### config.mk
export PLATFORM = asap7
export DESIGN_NAME = spi_reg_arbiter
export DESIGN_NICKNAME = d
export VERILOG_FILES = /design/src/rtl/spi_reg_pkg.sv /design/src/rtl/spi_sync2.sv /design/src/rtl/spi_reg_arbiter.sv
export SDC_FILE = /design/constraint.sdc
export NUM_CORES = 1
export LEC_CHECK = 0
export CORE_UTILIZATION = 42
export CORNER = TC
export CTS_CLUSTER_DIAMETER = 10
export CTS_CLUSTER_SIZE = 14
export DETAILED_ROUTE_END_ITERATION = 10
export DONT_BUFFER_PORTS = 1
export PLACE_DENSITY_LB_ADDON = 0.25
export SLEW_MARGIN = 25
export SYNTH_ARGS = -nofsm -noshare
export SYNTH_HDL_FRONTEND = slang
export SYNTH_SLANG_ARGS = --single-unit
### constraint.sdc
# times in ps, capacitances in fF
create_clock -name Clk -period 460 [get_ports Clk]
set_input_delay 23 -clock Clk [delete_from_list [all_inputs] [get_ports Clk]]
set_output_delay 23 -clock Clk [all_outputs]
set_load 2 [all_outputs]
### src/rtl/spi_reg_pkg.sv
// rtl/spi_reg_pkg.sv - shared FSM state, frame constants and word type for spi_reg_arbiter
package spi_reg_pkg;

    typedef enum logic [1:0] {
        SKIP   = 2'd0,
        IDLE   = 2'd1,
        ACTIVE = 2'd2,
        COMMIT = 2'd3
    } spi_state_t;

    localparam int FRAME_BITS  = 40;
    localparam int WR_FLAG_BIT = 7;
    localparam int IDX_W       = 4;
    localparam int BIT_CNT_W   = 6;

    typedef logic [31:0] reg_word_t;

endpackage

### src/rtl/spi_sync2.sv
// rtl/spi_sync2.sv - two-flop synchronizer for one raw SPI line
module spi_sync2 (
    input  logic Clk,
    input  logic Reset,
    input  logic async_in,
    output logic sync_out
);

    logic meta;

    // Clearing to 0 keeps a chip select held low through reset from looking like a fresh idle period.
    always_ff @(posedge Clk) begin
        if (Reset) begin
            meta     <= 1'b0;
            sync_out <= 1'b0;
        end else begin
            meta     <= async_in;
            sync_out <= meta;
        end
    end

endmodule

### src/rtl/spi_reg_arbiter.sv
// rtl/spi_reg_arbiter.sv - SPI frame committer and local writer sharing one register bank
// Optional bank watchdog is built in when SPI_REG_WDOG_EN is defined.
module spi_reg_arbiter
    import spi_reg_pkg::*;
#(
    parameter int NREG        = 16,
    parameter int WDOG_CYCLES = 50_000_000
) (
    input  logic                 Clk,
    input  logic                 Reset,
    input  logic                 SPI_CS,
    input  logic                 SPI_CLK,
    input  logic [7:0]           DataAddr,
    input  logic [31:0]          DataToFPGA,
    output logic [31:0]          DataToRPi,
    input  logic                 LocWrReq,
    input  logic [IDX_W-1:0]     LocWrAddr,
    input  logic [31:0]          LocWrData,
    output logic                 LocWrGnt,
    input  logic [IDX_W-1:0]     FpgaRdAddr,
    output logic [31:0]          FpgaRdData,
    output logic                 SpiWrStb,
    output logic [IDX_W-1:0]     SpiWrAddr,
    output logic [15:0]          FrameCnt,
    output logic [7:0]           ErrCnt,
    output logic                 WdogTrip
);

    if (NREG != (1 << IDX_W)) begin : g_bad_nreg
        $error("spi_reg_arbiter: NREG must equal 2**IDX_W");
    end
    if (WDOG_CYCLES < 2) begin : g_bad_wdog
        $error("spi_reg_arbiter: WDOG_CYCLES must be at least 2");
    end

    logic cs_sync, clk_sync, cs_prev, clk_prev;
    logic cs_rise, clk_rise;

    spi_sync2 u_sync_cs (
        .Clk      (Clk),
        .Reset    (Reset),
        .async_in (SPI_CS),
        .sync_out (cs_sync)
    );

    spi_sync2 u_sync_clk (
        .Clk      (Clk),
        .Reset    (Reset),
        .async_in (SPI_CLK),
        .sync_out (clk_sync)
    );

    always_ff @(posedge Clk) begin
        if (Reset) begin
            cs_prev  <= 1'b0;
            clk_prev <= 1'b0;
        end else begin
            cs_prev  <= cs_sync;
            clk_prev <= clk_sync;
        end
    end

    assign cs_rise  = cs_sync & ~cs_prev;
    assign clk_rise = clk_sync & ~clk_prev;

    spi_state_t state, state_nxt;
    logic [BIT_CNT_W-1:0] bit_cnt;

    always_ff @(posedge Clk) begin
        if (Reset) begin
            state <= SKIP;
        end else begin
            state <= state_nxt;
        end
    end

    always_comb begin
        state_nxt = state;
        case (state)
            SKIP:    if (cs_sync)  state_nxt = IDLE;
            IDLE:    if (!cs_sync) state_nxt = ACTIVE;
            ACTIVE:  if (cs_rise)  state_nxt = COMMIT;
            COMMIT:  state_nxt = IDLE;
            default: state_nxt = SKIP;
        endcase
    end

    always_ff @(posedge Clk) begin
        if (Reset || state == IDLE) begin
            bit_cnt <= '0;
        end else if (state == ACTIVE && clk_rise && bit_cnt != '1) begin
            bit_cnt <= bit_cnt + 1'b1;
        end
    end

    logic             in_commit, frame_good, is_wr, addr_ok;
    logic             spi_wr, spi_rd, frame_err, loc_gnt, wdog_fire;
    logic [IDX_W-1:0] spi_idx;

    assign in_commit  = (state == COMMIT);
    assign frame_good = (bit_cnt == BIT_CNT_W'(FRAME_BITS));
    assign is_wr      = DataAddr[WR_FLAG_BIT];
    assign addr_ok    = (DataAddr[WR_FLAG_BIT-1:IDX_W] == '0);
    assign spi_idx    = DataAddr[IDX_W-1:0];

    assign spi_wr    = in_commit & frame_good & is_wr & addr_ok;
    assign spi_rd    = in_commit & frame_good & ~is_wr;
    assign frame_err = in_commit & ~(frame_good & (~is_wr | addr_ok));

    // The SPI commit owns the bank port; a held local request simply lands one cycle later.
    assign loc_gnt  = LocWrReq & ~spi_wr & ~Reset;
    assign LocWrGnt = loc_gnt;

    reg_word_t bank [NREG];

    always_ff @(posedge Clk) begin
        if (Reset) begin
            for (int i = 0; i < NREG; i++) begin
                bank[i] <= '0;
            end
        end else begin
            if (spi_wr) begin
                bank[spi_idx] <= DataToFPGA;
            end else if (loc_gnt) begin
                bank[LocWrAddr] <= LocWrData;
            end
            // Placed last so the watchdog clear overrides a same-cycle local write to 0..3.
            if (wdog_fire) begin
                for (int i = 0; i < 4; i++) begin
                    bank[i] <= '0;
                end
            end
        end
    end

    always_ff @(posedge Clk) begin
        if (Reset) begin
            DataToRPi  <= '0;
            FpgaRdData <= '0;
            SpiWrStb   <= 1'b0;
            SpiWrAddr  <= '0;
            FrameCnt   <= '0;
            ErrCnt     <= '0;
        end else begin
            DataToRPi  <= bank[spi_idx];
            FpgaRdData <= bank[FpgaRdAddr];
            SpiWrStb   <= spi_wr;
            if (spi_wr) begin
                SpiWrAddr <= spi_idx;
            end
            if (spi_wr || spi_rd) begin
                FrameCnt <= FrameCnt + 16'd1;
            end
            if (frame_err && ErrCnt != 8'hFF) begin
                ErrCnt <= ErrCnt + 8'd1;
            end
        end
    end

`ifdef SPI_REG_WDOG_EN
    localparam int WD_W = $clog2(WDOG_CYCLES + 1);
    localparam logic [WD_W-1:0] WD_LAST = WD_W'(WDOG_CYCLES - 1);
    localparam logic [WD_W-1:0] WD_PARK = WD_W'(WDOG_CYCLES);

    logic [WD_W-1:0] wdog_cnt;
    logic            wdog_trip_q;

    assign wdog_fire = ~spi_wr & (wdog_cnt == WD_LAST);

    // The counter parks one past the trip point so the bank is cleared once per silent period.
    always_ff @(posedge Clk) begin
        if (Reset) begin
            wdog_cnt    <= '0;
            wdog_trip_q <= 1'b0;
        end else if (spi_wr) begin
            wdog_cnt    <= '0;
            wdog_trip_q <= 1'b0;
        end else begin
            if (wdog_cnt != WD_PARK) begin
                wdog_cnt <= wdog_cnt + 1'b1;
            end
            if (wdog_fire) begin
                wdog_trip_q <= 1'b1;
            end
        end
    end

    assign WdogTrip = wdog_trip_q;
`else
    assign wdog_fire = 1'b0;
    assign WdogTrip  = 1'b0;
`endif

endmodule

### asap7_excerpts/config.mk
# From asap7/config.mk (excerpt)
# The design's config.mk overrides what is set with ?=.
export DONT_USE_CELLS          = *x1p*_ASAP7* *xp*_ASAP7*
export DONT_USE_CELLS          += SDF* ICG*
export IO_PLACER_H             ?= M4
export IO_PLACER_V             ?= M5
export PLACE_DENSITY ?= 0.60
export MIN_ROUTING_LAYER       ?= M2
export MIN_CLK_ROUTING_LAYER   ?= M4
export MAX_ROUTING_LAYER       ?= M7
### asap7_excerpts/tech.lef
# From asap7/lef/asap7_tech_1x_201209.lef (excerpt)
LAYER M1
  TYPE ROUTING ;
  DIRECTION VERTICAL ;
  PITCH 0.036 ;
  WIDTH 0.018 ;
END M1
LAYER M2
  TYPE ROUTING ;
  DIRECTION HORIZONTAL ;
  WIDTH 0.018 ;
  PITCH 0.045 0.036 ;
END M2
LAYER M3
  TYPE ROUTING ;
  DIRECTION VERTICAL ;
  PITCH 0.036 ;
  WIDTH 0.018 ;
END M3
LAYER M4
  TYPE ROUTING ;
  DIRECTION HORIZONTAL ;
  PITCH 0.048 ;
  WIDTH 0.024 ;
END M4
LAYER M5
  TYPE ROUTING ;
  DIRECTION VERTICAL ;
  PITCH 0.048 ;
  WIDTH 0.024 ;
END M5
LAYER M6
  TYPE ROUTING ;
  DIRECTION HORIZONTAL ;
  PITCH 0.064 ;
  WIDTH 0.032 ;
END M6
LAYER M7
  TYPE ROUTING ;
  DIRECTION VERTICAL ;
  PITCH 0.064 ;
  WIDTH 0.032 ;
  TYPE ROUTING ;
  DIRECTION VERTICAL ;
END M7
# From asap7/lef/asap7sc7p5t_28_R_1x_220121a.lef (excerpt)
SITE asap7sc7p5t
  CLASS CORE ;
  SIZE 0.054 BY 0.270 ;
END asap7sc7p5t
### asap7_excerpts/setRC.tcl
# From asap7/setRC.tcl (excerpt)
# kohm/um and fF/um, for estimates until the routed wires are extracted.
set_layer_rc -layer M2 -resistance 4.62311E-02 -capacitance 1.84542E-01
set_layer_rc -layer M3 -resistance 3.63251E-02 -capacitance 1.53955E-01
set_layer_rc -layer M4 -resistance 2.03083E-02 -capacitance 1.89434E-01
set_layer_rc -layer M5 -resistance 1.93005E-02 -capacitance 1.71593E-01
set_layer_rc -layer M6 -resistance 1.18619E-02 -capacitance 1.76146E-01
set_layer_rc -layer M7 -resistance 1.25311E-02 -capacitance 1.47030E-01
set_wire_rc -signal -resistance 3.23151E-02 -capacitance 1.73323E-01
set_wire_rc -clock -resistance 5.13971E-02 -capacitance 1.44549E-01
### asap7_excerpts/cells.lib
/* An excerpt, not the whole library; the values are those that the flow read. It holds, for a
   selection of cell families, the type with the most total area after synthesis of run 1. It also
   covers part of the worst setup path after synthesis of run 1. Some of that path's arcs have their
   delay table, in full. The other tables are samples, cut to their first index points. Units and
   nominal conditions, the same in each file, are given once. Other cells, attributes and tables are
   omitted. */
/* asap7/lib/NLDM/asap7sc7p5t_OA_RVT_TT_nldm_211120.lib.gz */
library (asap7sc7p5t_OA_RVT_TT_nldm_211120) {
  delay_model : table_lookup;
  capacitive_load_unit (1,ff);
  leakage_power_unit : "1pW";
  time_unit : "1ps";
  voltage_unit : "1V";
  nom_temperature : 25;
  nom_voltage : 0.7;
  operating_conditions (PVT_0P7V_25C) {
    process : 1;
    temperature : 25;
    voltage : 0.7;
  }
  lu_table_template (delay_template_7x7_x1) {
    variable_1 : input_net_transition;
    variable_2 : total_output_net_capacitance;
  }
  power_lut_template (power_template_7x7_x1) {
    variable_1 : input_transition_time;
    variable_2 : total_output_net_capacitance;
  }
  cell (OA211x2_ASAP7_75t_R) {
    area : 0.11664;
    leakage_power () {
      value : 158.446;
    }
    pin (Y) {
      direction : output;
      function : "(A1 * B * C) + (A2 * B * C)";
      internal_power () {
        related_pin : "C";
        when : "(!A1 * A2 * B)";
        rise_power (power_template_7x7_x1) {
          index_1 ("5, 10");
          index_2 ("1.44, 2.88, 5.76");
          values ( \
            "0.182451, 0.188444, 0.196101", \
            "0.18054, 0.186668, 0.194851" \
          );
        }
      }
    }
    pin (A1) {
      direction : input;
      capacitance : 0.488092;
    }
    pin (A2) {
      direction : input;
      capacitance : 0.516908;
    }
    pin (B) {
      direction : input;
      capacitance : 0.393812;
    }
    pin (C) {
      direction : input;
      capacitance : 0.404454;
    }
  }
  cell (OA21x2_ASAP7_75t_R) {
    area : 0.10206;
    pin (Y) {
      direction : output;
      function : "(A1 * B) + (A2 * B)";
      timing () {
        related_pin : "A1";
        timing_sense : positive_unate;
        timing_type : combinational;
        cell_rise (delay_template_7x7_x1) {
          index_1 ("5, 10, 20, 40, 80, 160, 320");
          index_2 ("1.44, 2.88, 5.76, 11.52, 23.04, 46.08, 92.16");
          values ( \
            "21.0349, 24.7127, 31.0961, 42.888, 65.8592, 111.526, 202.702", \
            "22.5516, 26.2269, 32.6024, 44.4034, 67.3865, 113.053, 204.213", \
            "25.8528, 29.4723, 35.859, 47.6353, 70.6087, 116.278, 207.46", \
            "31.4207, 35.1185, 41.488, 53.3278, 76.3307, 122.024, 213.208", \
            "39.0918, 42.889, 49.3248, 61.2205, 84.3366, 130.022, 221.215", \
            "49.5126, 53.5061, 60.0619, 71.9549, 95.0135, 140.977, 232.102", \
            "62.9081, 67.4055, 74.4146, 86.3333, 109.276, 155.125, 246.276" \
          );
        }
      }
    }
    pin (A1) {
      direction : input;
      capacitance : 0.554684;
    }
    pin (A2) {
      direction : input;
      capacitance : 0.584891;
    }
    pin (B) {
      direction : input;
      capacitance : 0.572654;
    }
  }
}
/* asap7/lib/NLDM/asap7sc7p5t_SEQ_RVT_TT_nldm_220123.lib */
library (asap7sc7p5t_SEQ_RVT_TT_nldm_220123) {
  power_lut_template (passive_power_template_7x1) {
    variable_1 : input_transition_time;
  }
  cell (DFFHQNx1_ASAP7_75t_R) {
    area : 0.2916;
    leakage_power () {
      value : 229.737;
    }
    pin (QN) {
      direction : output;
      function : "IQN";
    }
    pin (CLK) {
      direction : input;
      capacitance : 0.474736;
      internal_power () {
        when : "(!D * !QN)";
        fall_power (passive_power_template_7x1) {
          index_1 ("5, 10, 20");
          values ( \
            "0.573837, 0.570405, 0.564506" \
          );
        }
      }
    }
    pin (D) {
      direction : input;
      capacitance : 0.558822;
    }
    ff (IQN,IQNN) {
      clocked_on : "CLK";
      next_state : "!D";
    }
  }
}
/* asap7/lib/NLDM/asap7sc7p5t_SIMPLE_RVT_TT_nldm_211120.lib.gz */
library (asap7sc7p5t_SIMPLE_RVT_TT_nldm_211120) {
  lu_table_template (delay_template_7x7_x1) {
    variable_1 : input_net_transition;
    variable_2 : total_output_net_capacitance;
  }
  cell (OR5x1_ASAP7_75t_R) {
    area : 0.11664;
    leakage_power () {
      value : 76.8221;
    }
    pin (Y) {
      direction : output;
      function : "(A) + (B) + (C) + (D) + (E)";
      timing () {
        related_pin : "E";
        timing_sense : positive_unate;
        timing_type : combinational;
        cell_fall (delay_template_7x7_x1) {
          index_1 ("5, 10, 20, 40, 80, 160, 320");
          index_2 ("0.72, 1.44, 2.88, 5.76, 11.52, 23.04, 46.08");
          values ( \
            "45.4282, 49.9858, 57.2298, 69.0952, 89.6148, 127.793, 202.651", \
            "46.5301, 51.051, 58.3369, 70.1981, 90.7104, 128.885, 203.747", \
            "48.4148, 52.9409, 60.2208, 72.0801, 92.6114, 130.787, 205.631", \
            "51.6454, 56.1852, 63.4548, 75.3126, 95.836, 134.026, 208.878", \
            "56.4926, 61.1164, 68.4875, 80.4544, 101.062, 139.182, 214.048", \
            "62.7173, 67.5539, 75.1443, 87.3886, 108.389, 146.953, 221.826", \
            "71.0968, 76.2651, 84.3625, 97.1768, 118.579, 157.382, 232.573" \
          );
        }
      }
    }
    pin (A) {
      direction : input;
      capacitance : 0.516661;
    }
    pin (B) {
      direction : input;
      capacitance : 0.469667;
    }
    pin (C) {
      direction : input;
      capacitance : 0.468006;
    }
    pin (D) {
      direction : input;
      capacitance : 0.468636;
    }
    pin (E) {
      direction : input;
      capacitance : 0.505944;
    }
  }
}
* Yosys cells after proc, flatten, opt, wreduce, memory -nomap -nowiden
Memory sizes are Yosys's and may differ from the RTL's. A register that Yosys moved wholly into a read port is not among the register bits.
Index checks and enable logic that the tools add are counted.
** Cells by class
- Shifts and indexed selects :: 0
- Div/mod/pow operators :: 0
- $add $sub $neg :: 3
- Reduce and logical (&&, ||, !) cells :: 10
- Bitwise operators :: 17
- Muxes and demuxes :: 19
- $lt $le $gt $ge :: 0
- Multipliers :: 0
- Equality and inequality tests :: 9
** Operators with widths (number)
- two-way mux 32 bit :: 2
- OR reduction 32 bit :: 2
- adder 16 x 1 -> 16 bit, second input constant :: 1
- two-way mux 1 bit :: 11
- AND 1 bit :: 10
- adder 8 x 1 -> 8 bit, second input constant :: 1
- two-way mux 4 bit :: 2
- inequality test 8 bit, second input constant :: 1
- case mux 2 bit (4 select lines) :: 1
- adder 6 x 1 -> 6 bit, second input constant :: 1
- equality test 6 bit, second input constant :: 1
- two-way mux 2 bit :: 3
- inequality test 6 bit, second input constant :: 1
- NOT 1 bit :: 6
- equality test 2 bit, second input constant :: 2
- inequality test 2 bit, second input constant :: 2
- logical AND 1 bit :: 3
- logical NOT 3 bit :: 1
- AND reduction 3 bit :: 1
- equality test 2 x 1 -> 1 bit, second input constant :: 1
- logical NOT 2 bit :: 1
- logical OR 1 bit :: 2
- inequality test 2 x 1 -> 1 bit, second input constant :: 1
- bitwise OR 1 bit :: 1
** Word-level totals
- Memories :: 1
- Input port bits :: 85
- Bits in latches :: 0
- RAM bits :: 512
- Output and inout bits :: 95
- Word-level logic and storage cells :: 71
- ROM bits :: 0
- Flip-flop bits (word level) :: 43
** Memories
- bank :: words 16, bits a word 32, rd ports 2, clocked after memory_dff 2, wr ports 16, RTL line spi_reg_arbiter.sv:114 : reg_word_t bank [NREG];

* Depth between registers and ports, before layout
Gate-level depths: netlist of run 1.
- Depth in word-level cells :: 13
- Mapped depth :: 12
- Mapped depth without buffers :: 6

* Cells and area by module
From an unflattened synthesis of run 1, not the netlist that was laid out.
** Second synthesis, totals
- Cells, all modules :: 4845
- Area total of the unflattened synthesis :: 569.888 um^2
** By module, submodules not included
- spi_reg_arbiter :: area each 568.051 um^2, instances 1, cells an instance 4833, sequential area each 179.334 um^2
- spi_sync2 :: area each 0.919 um^2, instances 2, cells an instance 6, sequential area each 0.583 um^2

* Least setup slack after synthesis of run 1
Ideal clock, no wire load.
- Path type :: register -> register
- Start point :: reg state[1]
- End point :: mem bank[4][10] in the netlist's numbering
- Required time :: 442.6 ps
- Arrival time :: 378.9 ps
- Cell stages (with the launch flop) :: 12
- Buffers on the path :: 5
- Period minus slack after synthesis :: 396.4 ps
- Setup time :: 17.4 ps
- Path slack :: 63.6 ps
- Path through :: DFFHQNx1 -> OR2x6 -> OR5x1 -> BUFx3 -> OAI21x1 -> BUFx6f -> AO21x2 -> BUFx6f -> BUFx12f -> AND4x2 -> BUFx6f -> OA21x2
** RTL lines
- from (decl) :: RTL line spi_reg_arbiter.sv:66 : spi_state_t state, state_nxt;
- from (signal assigned) :: RTL line spi_reg_arbiter.sv:73 : state <= state_nxt;
- to (decl) :: RTL line spi_reg_arbiter.sv:114

* Use of the excerpt's cells after synthesis of run 1
** Instances and area
- DFFHQNx1 :: number 619, total area 180.500 um^2
- OA211x2 :: number 552, total area 64.385 um^2
- OR5x1 :: number 517, total area 60.303 um^2
- OA21x2 :: number 580, total area 59.195 um^2
- other types (28) :: number 2556, total area 204.616 um^2
- total :: number 4824, total area 568.999 um^2

* Slew, load and delay along the worst setup path after synthesis of run 1
Ideal clock, no wire load.
** Start of the path
- Path type :: register -> register
- Clock arrival at the launching flip-flop :: 0.0 ps
** Arc by arc
- DFFHQNx1 :: arc CLK->QN, transitions rise->fall, slew at the input 0.0 ps, load 4.89 fF, cell delay 65.9 ps, output arrival 65.9 ps
- OR2x6 :: arc A->Y, transitions fall->fall, slew at the input 47.6 ps, load 4.40 fF, cell delay 39.6 ps, output arrival 105.4 ps
- OR5x1 :: arc E->Y, transitions fall->fall, slew at the input 14.0 ps, load 0.63 fF, cell delay 46.7 ps, output arrival 152.1 ps
- BUFx3 :: arc A->Y, transitions fall->fall, slew at the input 15.5 ps, load 5.14 fF, cell delay 25.5 ps, output arrival 177.7 ps
- OAI21x1 :: arc A2->Y, transitions fall->rise, slew at the input 16.2 ps, load 2.34 fF, cell delay 19.7 ps, output arrival 197.4 ps
- BUFx6f :: arc A->Y, transitions rise->rise, slew at the input 28.9 ps, load 6.77 fF, cell delay 25.1 ps, output arrival 222.5 ps
- AO21x2 :: arc A2->Y, transitions rise->rise, slew at the input 14.7 ps, load 2.37 fF, cell delay 25.6 ps, output arrival 248.2 ps
- BUFx6f :: arc A->Y, transitions rise->rise, slew at the input 15.9 ps, load 7.15 fF, cell delay 21.8 ps, output arrival 270.0 ps
- BUFx12f :: arc A->Y, transitions rise->rise, slew at the input 14.9 ps, load 4.94 fF, cell delay 18.2 ps, output arrival 288.1 ps
- AND4x2 :: arc B->Y, transitions rise->rise, slew at the input 8.8 ps, load 4.70 fF, cell delay 44.7 ps, output arrival 332.8 ps
- BUFx6f :: arc A->Y, transitions rise->rise, slew at the input 31.6 ps, load 5.47 fF, cell delay 24.8 ps, output arrival 357.6 ps
- OA21x2 :: arc A1->Y, transitions rise->rise, slew at the input 13.0 ps, load 0.56 fF, cell delay 21.3 ps, output arrival 378.9 ps
** End of the path
- Arrival time :: 378.9 ps
- Required time :: 442.6 ps
- Path slack :: 63.7 ps

==> results of run 1 <==
[per-stage QoR]
step,worst slack [ps],cells
2_1_floorplan,63.7,4824
3_3_place_gp,13.5,4682
3_5_place_dp,5.75,4682
4_1_cts,1.28,4801
5_1_grt,1.49,4818
6_report,-41.9,4818
[area by class of cell]
cell class                 count  area, µm²  share of cell area (%)
inverter                     360       16.0                    2.78
clock buffer                  55       16.1                    2.80
tap                          341       9.94                    1.73
clock inverter                 3      0.831                   0.145
sequential                   619        181                    31.4
timing repair buffer         199       24.7                    4.29
multi-input combinational   3240        327                    56.8
tie                            1     0.0437                 0.00761
[power breakdown]
part / internal [W] / switching (W) / leakage, nW / total [W]
Combinational: 0.000273 / 0.000419 / 369 / 0.000693
Sequential: 0.00168 / 0.0000422 / 137 / 0.00172
Clock: 0.000744 / 0.000629 / 26.0 / 0.00137
[per-layer routing]
layer	GRT usage (%)	vias up
M4	4.47	366
M3	28.0	4039
M2	32.2	26600
M5	2.35	10
M1	-	16600
M7	0	-
M6	0	0
[sequential cells by signal, summed over array words and instances, names as in the netlist]
name / cells
cs_prev: 1
SpiWrStb: 1
u_sync_cs.meta: 1
ErrCnt: 8
u_sync_clk.meta: 1
DataToRPi: 32
FrameCnt: 16
bit_cnt: 6
FpgaRdData: 32
bank: 512
state: 2
clk_prev: 1
u_sync_clk.sync_out: 1
u_sync_cs.sync_out: 1
SpiWrAddr: 4
[final timing paths]
| check | cells after the start | endpoint | startpoint | slack [ps] |
|---|---|---|---|---|
| worst max-delay path | 13 | bank[10][15]$_SDFFCE_PN0P_ | Reset | -42 |
| worst min-delay path | 3 | DataToRPi[7]$_SDFF_PP0_ | DataAddr[1] | 5 |
| worst max register to register | 9 | bank[15][15]$_SDFFCE_PN0P_ | state[0]$_SDFFE_PP0P_ | -34 |
| worst min register to register | 1 | u_sync_cs.sync_out$_SDFF_PP0_ | u_sync_cs.meta$_SDFF_PP0_ | 50 |
[timing repair]
item,4_1_cts,5_1_grt
hold buffers,59,2
endpoints found under the setup margin,2,513
setup buffers,2,11
cloned,0,1
pin swaps,1,5
hold endpoints to repair,202,30
[cell families after synthesis]
family / after synthesis / synth area share [%]
AO/OA/AOI/OAI: 1271 / 24.2
XOR/XNOR: 13 / 0.366
buffers and inverters: 964 / 10.9
flip-flops: 619 / 31.7
other: 1 / 0.00769
AND/OR/NAND/NOR: 1956 / 32.9
[placed cells by master (no fill, tap or decap), types with 7 or more instances in the layout]
| cell | n |
|---|---|
| DFFHQNx1 | 619 |
| OA21x2 | 580 |
| OA211x2 | 552 |
| NOR2x1 | 534 |
| OR5x1 | 516 |
| NAND2x1 | 485 |
| INVx1 | 352 |
| OR3x1 | 229 |
| AND3x1 | 105 |
| AO21x1 | 84 |
| BUFx3 | 78 |
| BUFx2 | 61 |
| AND2x2 | 48 |
| BUFx16f | 47 |
| BUFx6f | 39 |
| OAI21x1 | 35 |
| XNOR2x2 | 13 |
| BUFx24 | 13 |
| OR4x1 | 11 |
| BUFx10 | 10 |
| AOI21x1 | 8 |
| AND4x2 | 8 |
| AO21x2 | 8 |
| AND4x1 | 8 |
| INVx2 | 7 |
[worst max-delay path, cell delays in order]
cell and delay [ps]:
BUFx3 25, BUFx24 36, BUFx24 29, BUFx24 29, INVx8 26, AND2x6 38
OAI21x1 17, BUFx6f 24, AOI21x1 23, BUFx3 29, BUFx10 36, OR5x1 58
OA21x2 22
==> key figures, run 1 <==
Timing
  – Slew @ Worst Pin: between 300 and 400 ps
  – Worst Skew: roughly 13 ps
  – Setup TNS: -2525 ps
  – Tmin final: roughly 500 ps
  – Period utilization: 109%
  – RSZ-0062 raised after global routing: no
  – Relative slew slack: -19.8%
  – Max-slew violations: between 100 and 150
  – Final setup vio count: 118
  – Fmax: 1990 MHz
  – Hold WS: 4.57 ps
  – Worst setup margin: -41.9 ps
  – Hold Fails Final Rpt: 0

Route
  – DR vias/cell: 9.89
  – M3 wire len: 8.69 mm
  – Top routing layer in use: M6
  – M2 wire length: 6.58 mm
  – Antenna-violating nets left: 0
  – Drt initial violations: 1263
  – Routed len/inst: 3.80 µm
  – M4 Wirelength: 2.59 mm
  – DRT Pass-1 Iters: 7
  – Post-Route WL: approximately 18 mm
  – # DRC: 0
  – Via Count: 47600

Run status
  – Failing checks: max-slew violations, negative setup slack
  – Outcome: finished, violations left

CTS
  – H-Tree Level Count: 2
  – CTS Buf Count: 50
  – Clock slew at reported path FFs: 14 ps
  – Clock Sink Count: 619
  – TritonCTS clock tree: done
  – Clock Tree Root: BUFx8
  – Clock Latency Late Sink: about 110 ps
  – Longest Clk Path Bufs: 3

Logic synthesis
  – Most numerous cell in the Yosys netlist: DFFHQNx1
  – Synthesized cell area: 569 µm²
  – Area leader, netlist: DFFHQNx1
  – Most used DFF post-synth: DFFHQNx1
  – Top cell type's share of synthesized area: 31.7%
  – Synth unique cells: 32
  – Yosys reg bits: 619
  – Syn Inst Count: about 4800
  – Area contributors post-synth: DFFHQNx1, OA211x2, OR5x1
  – Fraction of registers with async set/reset: 0%
  – Post-Synthesis Mean Instance Area: 0.118 µm²
  – Synth Warn #: 1
  – Post-synth top cells: DFFHQNx1, OA21x2, OA211x2
  – Sequential area share after synthesis: between 30% and 40%
  – Syn nets: 4909

Place
  – DP Area: 550 µm²
  – IO buf count: 0
  – Hpwl dp: roughly 9.0 mm
  – GPL Wtd Cong: about 0.55

Die
  – Core footprint: 1350 µm²
  – Die width: approximately 39 µm
  – Number of core rows: 136
  – # IOs: 180
  – Starting Density: 42.1%
  – Die Y: 38.8 µm
  – Total Die Area: 1510 µm²

Worst setup path
  – Kind of critical path: in2reg
  – CP arrival: just under 600 ps
  – CP Capture Type: flip-flop
  – CP Data Required Time: between 500 and 600 ps
  – CP startpoint kind: input port
  – Peak fanout along the critical path: ~150

GRT
  – Global-route total usage across every layer: ~14%
  – Largest net degree at the start of global routing: 161
  – First-pass GRT wire length: 25.6 mm
  – Grt ovf: 0
  – Vias in the first global route: 39800

Final layout
  – Layout fillers: 6590
  – Ratio of cells with drive above 1 in the final layout: between 30 and 40%
  – ANT cells: 0
  – Final Cell Area: 575 µm²
  – Fin nets: 4556
  – Area Overhead vs Synth: 1.01%
  – Fin util: between 40% and 50%

Power and ir drop
  – Pwr per Cell Area: 6590 nW/µm²
  – Tot Pwr: 0.00379 W
  – Leak pwr: 531 nW
  – VDD IR max: 0.00382 V

Job
  – Max-Cap Viols: 0

Hold path
  – Hold WC Path Type: in2reg
(Power assumes the default switching activity.)
==> inputs of run 2 (changes only) <==
Settings changed: RECOVER_POWER set to 100.
==> run 2 against run 1 <==
  * The run still ends with max-slew violations, negative setup slack unresolved
  * Utilization fell by 0.11 points
  * Design area fell by 0.26%
  * Routed wire length barely moved
  * Worst hold slack improved by 0.46 ps
  * Clock power barely moved
  * Combinational power fell by 0.9%
  * Die area did not move
  * Cell count did not move
==> key figures, run 2 (synthesized netlist as in run 1, its figures left out) <==
Run status
  – Outcome: finished, violations left (unchanged)
  – Failing checks: max-slew violations, negative setup slack (unchanged)

Worst setup path
  – R2r endpoint: bank[8][15]$_SDFFCE_PN0P_ (was bank[15][15]$_SDFFCE_PN0P_)
  – CP arrival: 597 ps (was 590 ps)
  – Slowest cell on crit path: OR5x1 (unchanged)
  – Kind of critical path: in2reg (unchanged)
  – CP Data Required Time: 548 ps (about the same)
  – CP Capture Type: flip-flop (unchanged)
  – FF-to-FF Start: state[0]$_SDFFE_PP0P_ (unchanged)
  – CP top delay family: buffers and inverters (unchanged)
  – Reg2Reg Depth: 9 (unchanged)
  – Bufs and invs on worst path: 8 (unchanged)
  – CP startpoint kind: input port (unchanged)
  – CP cell instances: BUFx3 > BUFx24 > BUFx4 > BUFx24 > INVx8 > AND2x4 > OAI21x1 > BUFx6f > AOI21x1 > BUFx3 > BUFx10 > OR5x1 > OA21x2 (was BUFx3 > BUFx24 > BUFx24 > BUFx24 > INVx8 > AND2x6 > OAI21x1 > BUFx6f > AOI21x1 > BUFx3 > BUFx10 > OR5x1 > OA21x2)
  – Peak fanout along the critical path: 149 (unchanged)
  – Max incr delay on CP: 59 ps (was 58 ps)
  – FF-to-FF setup slack: -32 ps (was -34 ps)

Hold path
  – Hold WC Path Type: in2reg (unchanged)
  – Worst Hold Path Cells: 3 (unchanged)
  – HP Start: DataAddr[1] (unchanged)
  – Hold endpoint: DataToRPi[7]$_SDFF_PP0_ (unchanged)

CTS
  – CTS Buf Count: 50 (unchanged)
  – Longest Clk Path Bufs: 3 (unchanged)
  – TritonCTS clock tree: done (unchanged)
  – H-Tree Level Count: 2 (unchanged)
  – Clock Sink Count: 619 (unchanged)
  – Clock slew at reported path FFs: 14 ps (about the same)
  – Clock Tree Root: BUFx8 (unchanged)
  – Clock Latency Late Sink: 110 ps (was 112 ps)

GRT
  – Vias in the first global route: 39800 (unchanged)
  – First-pass GRT wire length: 25.6 mm (unchanged)
  – Grt ovf: 0 (unchanged)
  – Global-route total usage across every layer: 13.8% (unchanged)
  – Largest net degree at the start of global routing: 161 (unchanged)

Timing
  – Relative slew slack: -42.5% (was -19.8%)
  – Final setup vio count: 264 (was 118)
  – Setup TNS: -4442 ps (was -2525 ps)
  – Tmin final: 509 ps (was 502 ps)
  – Slew @ Worst Pin: 456 ps (was 383 ps)
  – Hold Fails Final Rpt: 0 (unchanged)
  – Max-slew violations: 153 (was 103)
  – Worst Skew: 11.5 ps (was 12.9 ps)
  – Hold WS: 5.03 ps (was 4.57 ps)
  – Period utilization: 111% (was 109%)
  – RSZ-0062 raised after global routing: no (unchanged)
  – Fmax: 1960 MHz (was 1990 MHz)
  – Worst setup margin: -49.0 ps (was -41.9 ps)

Final layout
  – Fin util: 42.5% (was 42.6%)
  – Max reg flops: 512 (unchanged)
  – Layout fillers: 6602 (was 6590)
  – ANT cells: 0 (unchanged)
  – Largest Register: bank (unchanged)
  – Most frequent cells in the layout: DFFHQNx1, OA21x2, OA211x2 (unchanged)
  – Ratio of cells with drive above 1 in the final layout: 33.1% (about the same)
  – Most common cell after layout, fill and taps aside: DFFHQNx1 (unchanged)
  – Biggest regs: bank (512), DataToRPi (32), FpgaRdData (32) (unchanged)
  – Fin nets: 4556 (unchanged)
  – Area Overhead vs Synth: 0.751% (was 1.01%)

Place
  – GPL Wtd Cong: 0.555 (unchanged)
  – Hpwl dp: 8.97 mm (unchanged)
  – IO buf count: 0 (unchanged)

Die
  – Starting Density: 42.1% (unchanged)
  – # IOs: 180 (unchanged)
  – Core footprint: 1350 µm² (unchanged)
  – Die width: 38.8 µm (unchanged)
  – Die Y: 38.8 µm (unchanged)
  – Total Die Area: 1510 µm² (unchanged)
  – Number of core rows: 136 (unchanged)

Route
  – Routed len/inst: 3.80 µm (about the same)
  – Via Count: 47700 (was 47600)
  – Antenna-violating nets left: 0 (unchanged)
  – Post-Route WL: 18.3 mm (about the same)
  – DR vias/cell: 9.90 (was 9.89)
  – DRT Pass-1 Iters: 4 (was 7)
  – Drt initial violations: 1334 (was 1263)
  – M3 wire len: 8.72 mm (was 8.69 mm)
  – M2 wire length: 6.60 mm (was 6.58 mm)
  – M4 Wirelength: 2.55 mm (was 2.59 mm)
  – # DRC: 0 (unchanged)

Power and ir drop
  – Sw power: 0.00109 W (about the same)
  – Leak pwr: 528 nW (was 531 nW)
  – Switching share of power: 28.8% (about the same)
  – Internal Power: 0.00269 W (was 0.00270 W)
  – Gate power share: 18.2% (was 18.3%)
  – VDD IR max: 0.00381 V (was 0.00382 V)
  – Reg power frac: 45.5% (about the same)
  – Clock share of power: 36.3% (about the same)
  – Pwr per Cell Area: 6600 nW/µm² (was 6590 nW/µm²)

Job
  – Max-Cap Viols: 0 (unchanged)
[run 2: worst reg2reg max path, delay by kind of cell (launching register included)]
family	cells	stage delay (ps)
simple gates	3	275
buf+inv	3	87
compound gates	3	60
flops	1	59
[run 2: layer usage]
layer	vias to the layer above	global-route usage [%]	share of wire [%]
M2	26700	32.2	36
M6	0	0	0.038
M4	382	4.47	14
M3	4012	28.0	48
M7	-	0	0
M5	4	2.35	2.5
M1	16600	-	-
[run 2: power groups by stage]
| stage | clock [W] | sequential (W) | combinational [W] |
|---|---|---|---|
| 6_report | 0.00137 | 0.00172 | 0.000687 |
| 5_1_grt | 0.00142 | 0.00172 | 0.000707 |
| 4_1_cts | 0.00137 | 0.00172 | 0.000668 |
| 3_5_place_dp | 0 | 0.00177 | 0.000630 |
| 3_3_place_gp | 0 | 0.00177 | 0.000627 |
| 2_1_floorplan | 0 | 0.00176 | 0.000587 |
[run 2: layout make-up]
class	instances	area [µm²]	share of cell area, %
Sequential cell	619	181	31.5
Tie cell	1	0.0437	0.00763
Tap cell	341	9.94	1.73
Inverter	360	16.0	2.78
Multi-Input combinational cell	3240	327	57.0
Clock buffer	55	16.1	2.81
Timing Repair Buffer	199	23.2	4.05
Clock inverter	3	0.831	0.145
[run 2: worst max path at each step]
| stage | start | to | slack (ps) | depth (start not counted) |
|---|---|---|---|---|
| 2_1_floorplan | state[1]$_SDFFE_PP0P_ | bank[4][10]$_SDFFCE_PN0P_ | 64 | 11 |
| 4_1_cts | state[0]$_SDFFE_PP0P_ | bank[12][19]$_SDFFCE_PN0P_ | 1 | 7 |
| 3_5_place_dp | state[0]$_SDFFE_PP0P_ | bank[14][20]$_SDFFCE_PN0P_ | 6 | 7 |
| 6_report | Reset | bank[8][15]$_SDFFCE_PN0P_ | -49 | 13 |
| 5_1_grt | Reset | bank[5][24]$_SDFFCE_PN0P_ | 1 | 13 |
| 3_3_place_gp | state[0]$_SDFFE_PP0P_ | bank[14][20]$_SDFFCE_PN0P_ | 14 | 7 |
[run 2: per-stage QoR]
stage	area, µm²	std cells	setup WS [ps]	total power [W]
4_1_cts	571	4801	1.28	0.00376
3_5_place_dp	550	4682	5.75	0.00240
6_report	573	4818	-49.0	0.00378
5_1_grt	573	4818	1.27	0.00385
2_1_floorplan	569	4824	63.7	0.00235
3_3_place_gp	550	4682	13.5	0.00240
[run 2: what timing repair did]
item                                   4_1_cts  5_1_grt
hold buffers                                59        2
pin swaps                                    1        5
gates cloned                                 0        1
setup buffers                                2       11
endpoints found under the hold margin      202       30
setup endpoints to repair                    2      513
==> inputs of run 3 (changes only) <==
Settings changed: CORE_UTILIZATION 42 to 25, CTS_CLUSTER_DIAMETER 10 to unset.
Clock period 460 ps to 620 ps, I/O delays scaled along.
==> run 3 against run 2 <==
  * The flow finishes with violations (max-slew violations)
  * Worst hold slack better by 4.6 ps
  * Count of clock-buffer cells in the layout down 2
  * Non-clock buffer count down 55
  * Critical endpoint is now bank[12][24]$_SDFFCE_PN0P_
  * Register-to-register slack better by 63 ps
  * Die area up 64%
  * Utilization down 17 points
  * First-iteration DRC count down 24%
  * Clock skew down 1.1 ps
  * Global-route usage down 4.8 points
==> key figures, run 3 (synthesized netlist as in run 1, its figures left out) <==
Run status
  – Outcome: finished, violations left (unchanged)
  – Failing checks: max-slew violations (was max-slew violations, negative setup slack)

Power and ir drop
  – VDD IR max: 0.00279 V (was 0.00381 V)
  – Tot Pwr: 0.00311 W (was 0.00378 W)
  – Leak pwr: 540 nW (was 528 nW)
  – Pwr per Cell Area: 5340 nW/µm² (was 6600 nW/µm²)

Worst setup path
  – CP arrival: 662 ps (was 597 ps)
  – Max incr delay on CP: 115 ps (was 59 ps)
  – Bufs and invs on worst path: 1 (was 8)
  – CP dominant cell by count: OR5x1
  – Peak fanout along the critical path: 115 (was 149)
  – CP startpoint kind: flip-flop (was input port)
  – R2r endpoint: bank[12][24]$_SDFFCE_PN0P_ (was bank[8][15]$_SDFFCE_PN0P_)
  – Crit path from: state[1]$_SDFFE_PP0P_ (was Reset)
  – FF-to-FF Start: state[1]$_SDFFE_PP0P_ (was state[0]$_SDFFE_PP0P_)
  – CP cell instances: OR2x4 > OR5x1 > OAI21x1 > AO21x1 > BUFx4 > OR5x1 > OA21x2 (was BUFx3 > BUFx24 > BUFx4 > BUFx24 > INVx8 > AND2x4 > OAI21x1 > BUFx6f > AOI21x1 > BUFx3 > BUFx10 > OR5x1 > OA21x2)
  – FF-to-FF setup slack: 31 ps (was -32 ps)
  – Kind of critical path: reg2reg (was in2reg)
  – Reg2Reg Depth: 7 (was 9)
  – CP Capture Type: flip-flop (unchanged)
  – Slowest cell on crit path: BUFx4 (was OR5x1)
  – CP top delay family: simple AND/OR/NAND/NOR gates (was buffers and inverters)
  – CP Data Required Time: 693 ps (was 548 ps)

Route
  – M2 wire length: 7.88 mm (was 6.60 mm)
  – M3 wire len: 9.61 mm (was 8.72 mm)
  – Drt initial violations: 1016 (was 1334)
  – DR vias/cell: 9.62 (was 9.90)
  – M4 Wirelength: 1.63 mm (was 2.55 mm)
  – Routed len/inst: 4.02 µm (was 3.80 µm)
  – Antenna-violating nets left: 0 (unchanged)
  – DRT Pass-1 Iters: 4 (unchanged)
  – Via Count: 46700 (was 47700)
  – # DRC: 0 (unchanged)
  – Post-Route WL: 19.5 mm (was 18.3 mm)

CTS
  – Clock Latency Late Sink: 95 ps (was 110 ps)
  – Clock Tree Root: BUFx16f (was BUFx8)
  – CTS Buf Count: 50 (unchanged)
  – Longest Clk Path Bufs: 3 (unchanged)
  – H-Tree Level Count: 2 (unchanged)
  – TritonCTS clock tree: done (unchanged)
  – CTS Hold Bufs: 30 (was 59)
  – Clock slew at reported path FFs: 14 ps (about the same)
  – Post-CTS setup buffers: 0 (was 2)
  – Clock Sink Count: 619 (unchanged)

Final layout
  – ANT cells: 0 (unchanged)
  – Reg area: 181 µm² (unchanged)
  – Ratio of cells with drive above 1 in the final layout: 32.0% (was 33.1%)
  – Final Cell Area: 581 µm² (was 573 µm²)
  – Most common cell after layout, fill and taps aside: DFFHQNx1 (unchanged)
  – Multi-input logic area: 326 µm² (was 327 µm²)
  – Fin util: 25.7% (was 42.5%)
  – Biggest regs: bank (512), DataToRPi (32), FpgaRdData (32) (unchanged)
  – Layout fillers: 9644 (was 6602)
  – Area Overhead vs Synth: 2.19% (was 0.751%)
  – Fin nets: 4501 (was 4556)
  – Cell Count, Final, Fillers Out: 4859 (was 4818)
  – Largest Register: bank (unchanged)
  – Most frequent cells in the layout: DFFHQNx1, OA21x2, OA211x2 (unchanged)
  – Max reg flops: 512 (unchanged)

Hold path
  – HP Start: DataAddr[1] (unchanged)
  – Worst Hold Path Cells: 3 (unchanged)
  – Hold WC Path Type: in2reg (unchanged)
  – Hold endpoint: DataToRPi[25]$_SDFF_PP0_ (was DataToRPi[7]$_SDFF_PP0_)

Timing
  – Worst Skew: 10.4 ps (was 11.5 ps)
  – Period utilization: 95.0%
  – Setup TNS: 0 ps (was -4442 ps)
  – Relative slew slack: -34.2% (was -42.5%)
  – Tmin final: roughly 590 ps
  – RSZ-0062 raised after global routing: no (unchanged)
  – Fmax: 1700 MHz
  – Hold Fails Final Rpt: 0 (unchanged)
  – Slew @ Worst Pin: 429 ps (was 456 ps)
  – Max-slew violations: 264 (was 153)
  – Final setup vio count: 0 (was 264)

Die
  – # IOs: 180 (unchanged)
  – Starting Density: 25.1% (was 42.1%)
  – Total Die Area: 2470 µm² (was 1510 µm²)
  – Die width: 49.7 µm (was 38.8 µm)
  – Core footprint: 2260 µm² (was 1350 µm²)
  – Die Y: 49.7 µm (was 38.8 µm)
  – Number of core rows: 176 (was 136)

Place
  – Hpwl dp: 9.91 mm (was 8.97 mm)
  – DP Area: 550 µm² (about the same)
  – IO buf count: 0 (unchanged)
  – GPL Wtd Cong: 0.548 (was 0.555)
  – Placed cell count: 4754 (was 4682)

GRT
  – Global-route total usage across every layer: 8.95% (was 13.8%)
  – Grt ovf: 0 (unchanged)
  – Vias in the first global route: 39900 (was 39800)
  – Largest net degree at the start of global routing: 171 (was 161)
  – First-pass GRT wire length: 27.0 mm (was 25.6 mm)

Job
  – Max-Cap Viols: 0 (unchanged)
[run 3: metal layers]
metal / part of all wire [%] / GRT usage, % / vias up
M4: 8.3 / 2.10 / 311
M7: 0 / 0 / -
M3: 49 / 18.8 / 2788
M1: - / - / 16500
M2: 40 / 21.1 / 27200
M5: 2.1 / 1.28 / 2
M6: 0 / 0 / 0
[run 3: where the power goes]
part           total (W)  internal [W]  switching (W)
registers        0.00128       0.00125      0.0000320
clock network    0.00130      0.000828       0.000477
logic           0.000522      0.000207       0.000315
total            0.00311       0.00228       0.000823
[run 3: how the worst max path moves through the flow]
stage,endpoint,slack (ps),cells past startpoint
global route,bank[12][24]$_SDFFCE_PN0P_,22,7
global placement,bank[14][20]$_SDFFCE_PN0P_,89,7
floorplan,bank[4][10]$_SDFFCE_PN0P_,224,11
detailed placement,bank[14][21]$_SDFFCE_PN0P_,89,7
finish,bank[12][24]$_SDFFCE_PN0P_,31,7
CTS,bank[14][21]$_SDFFCE_PN0P_,85,7
[run 3: cell type report]
type                    instances  area share, %
clock buffers                  53           3.89
clock inverters                 1         0.0552
inverters                     360           2.72
multi-input cells            3240           56.2
flip-flops and latches        619           31.0
well taps                     441           2.21
tie cells                       1        0.00752
repair buffers                144           3.92
[run 3: worst reg2reg max path: cells and delay by family (launching register included)]
kind	cells	stage delay, ps
buffers and inverters	1	117
AOI/OAI and AO/OA	3	142
and+or+nand+nor	3	240
DFF	1	71
[run 3: through the flow]
step	hold slack (ps)	worst slack [ps]
3_3_place_gp	34.5	88.6
4_1_cts	0.330	85.0
5_1_grt	3.39	21.9
2_1_floorplan	37.0	224
3_5_place_dp	35.3	89.2
6_report	9.66	31.2
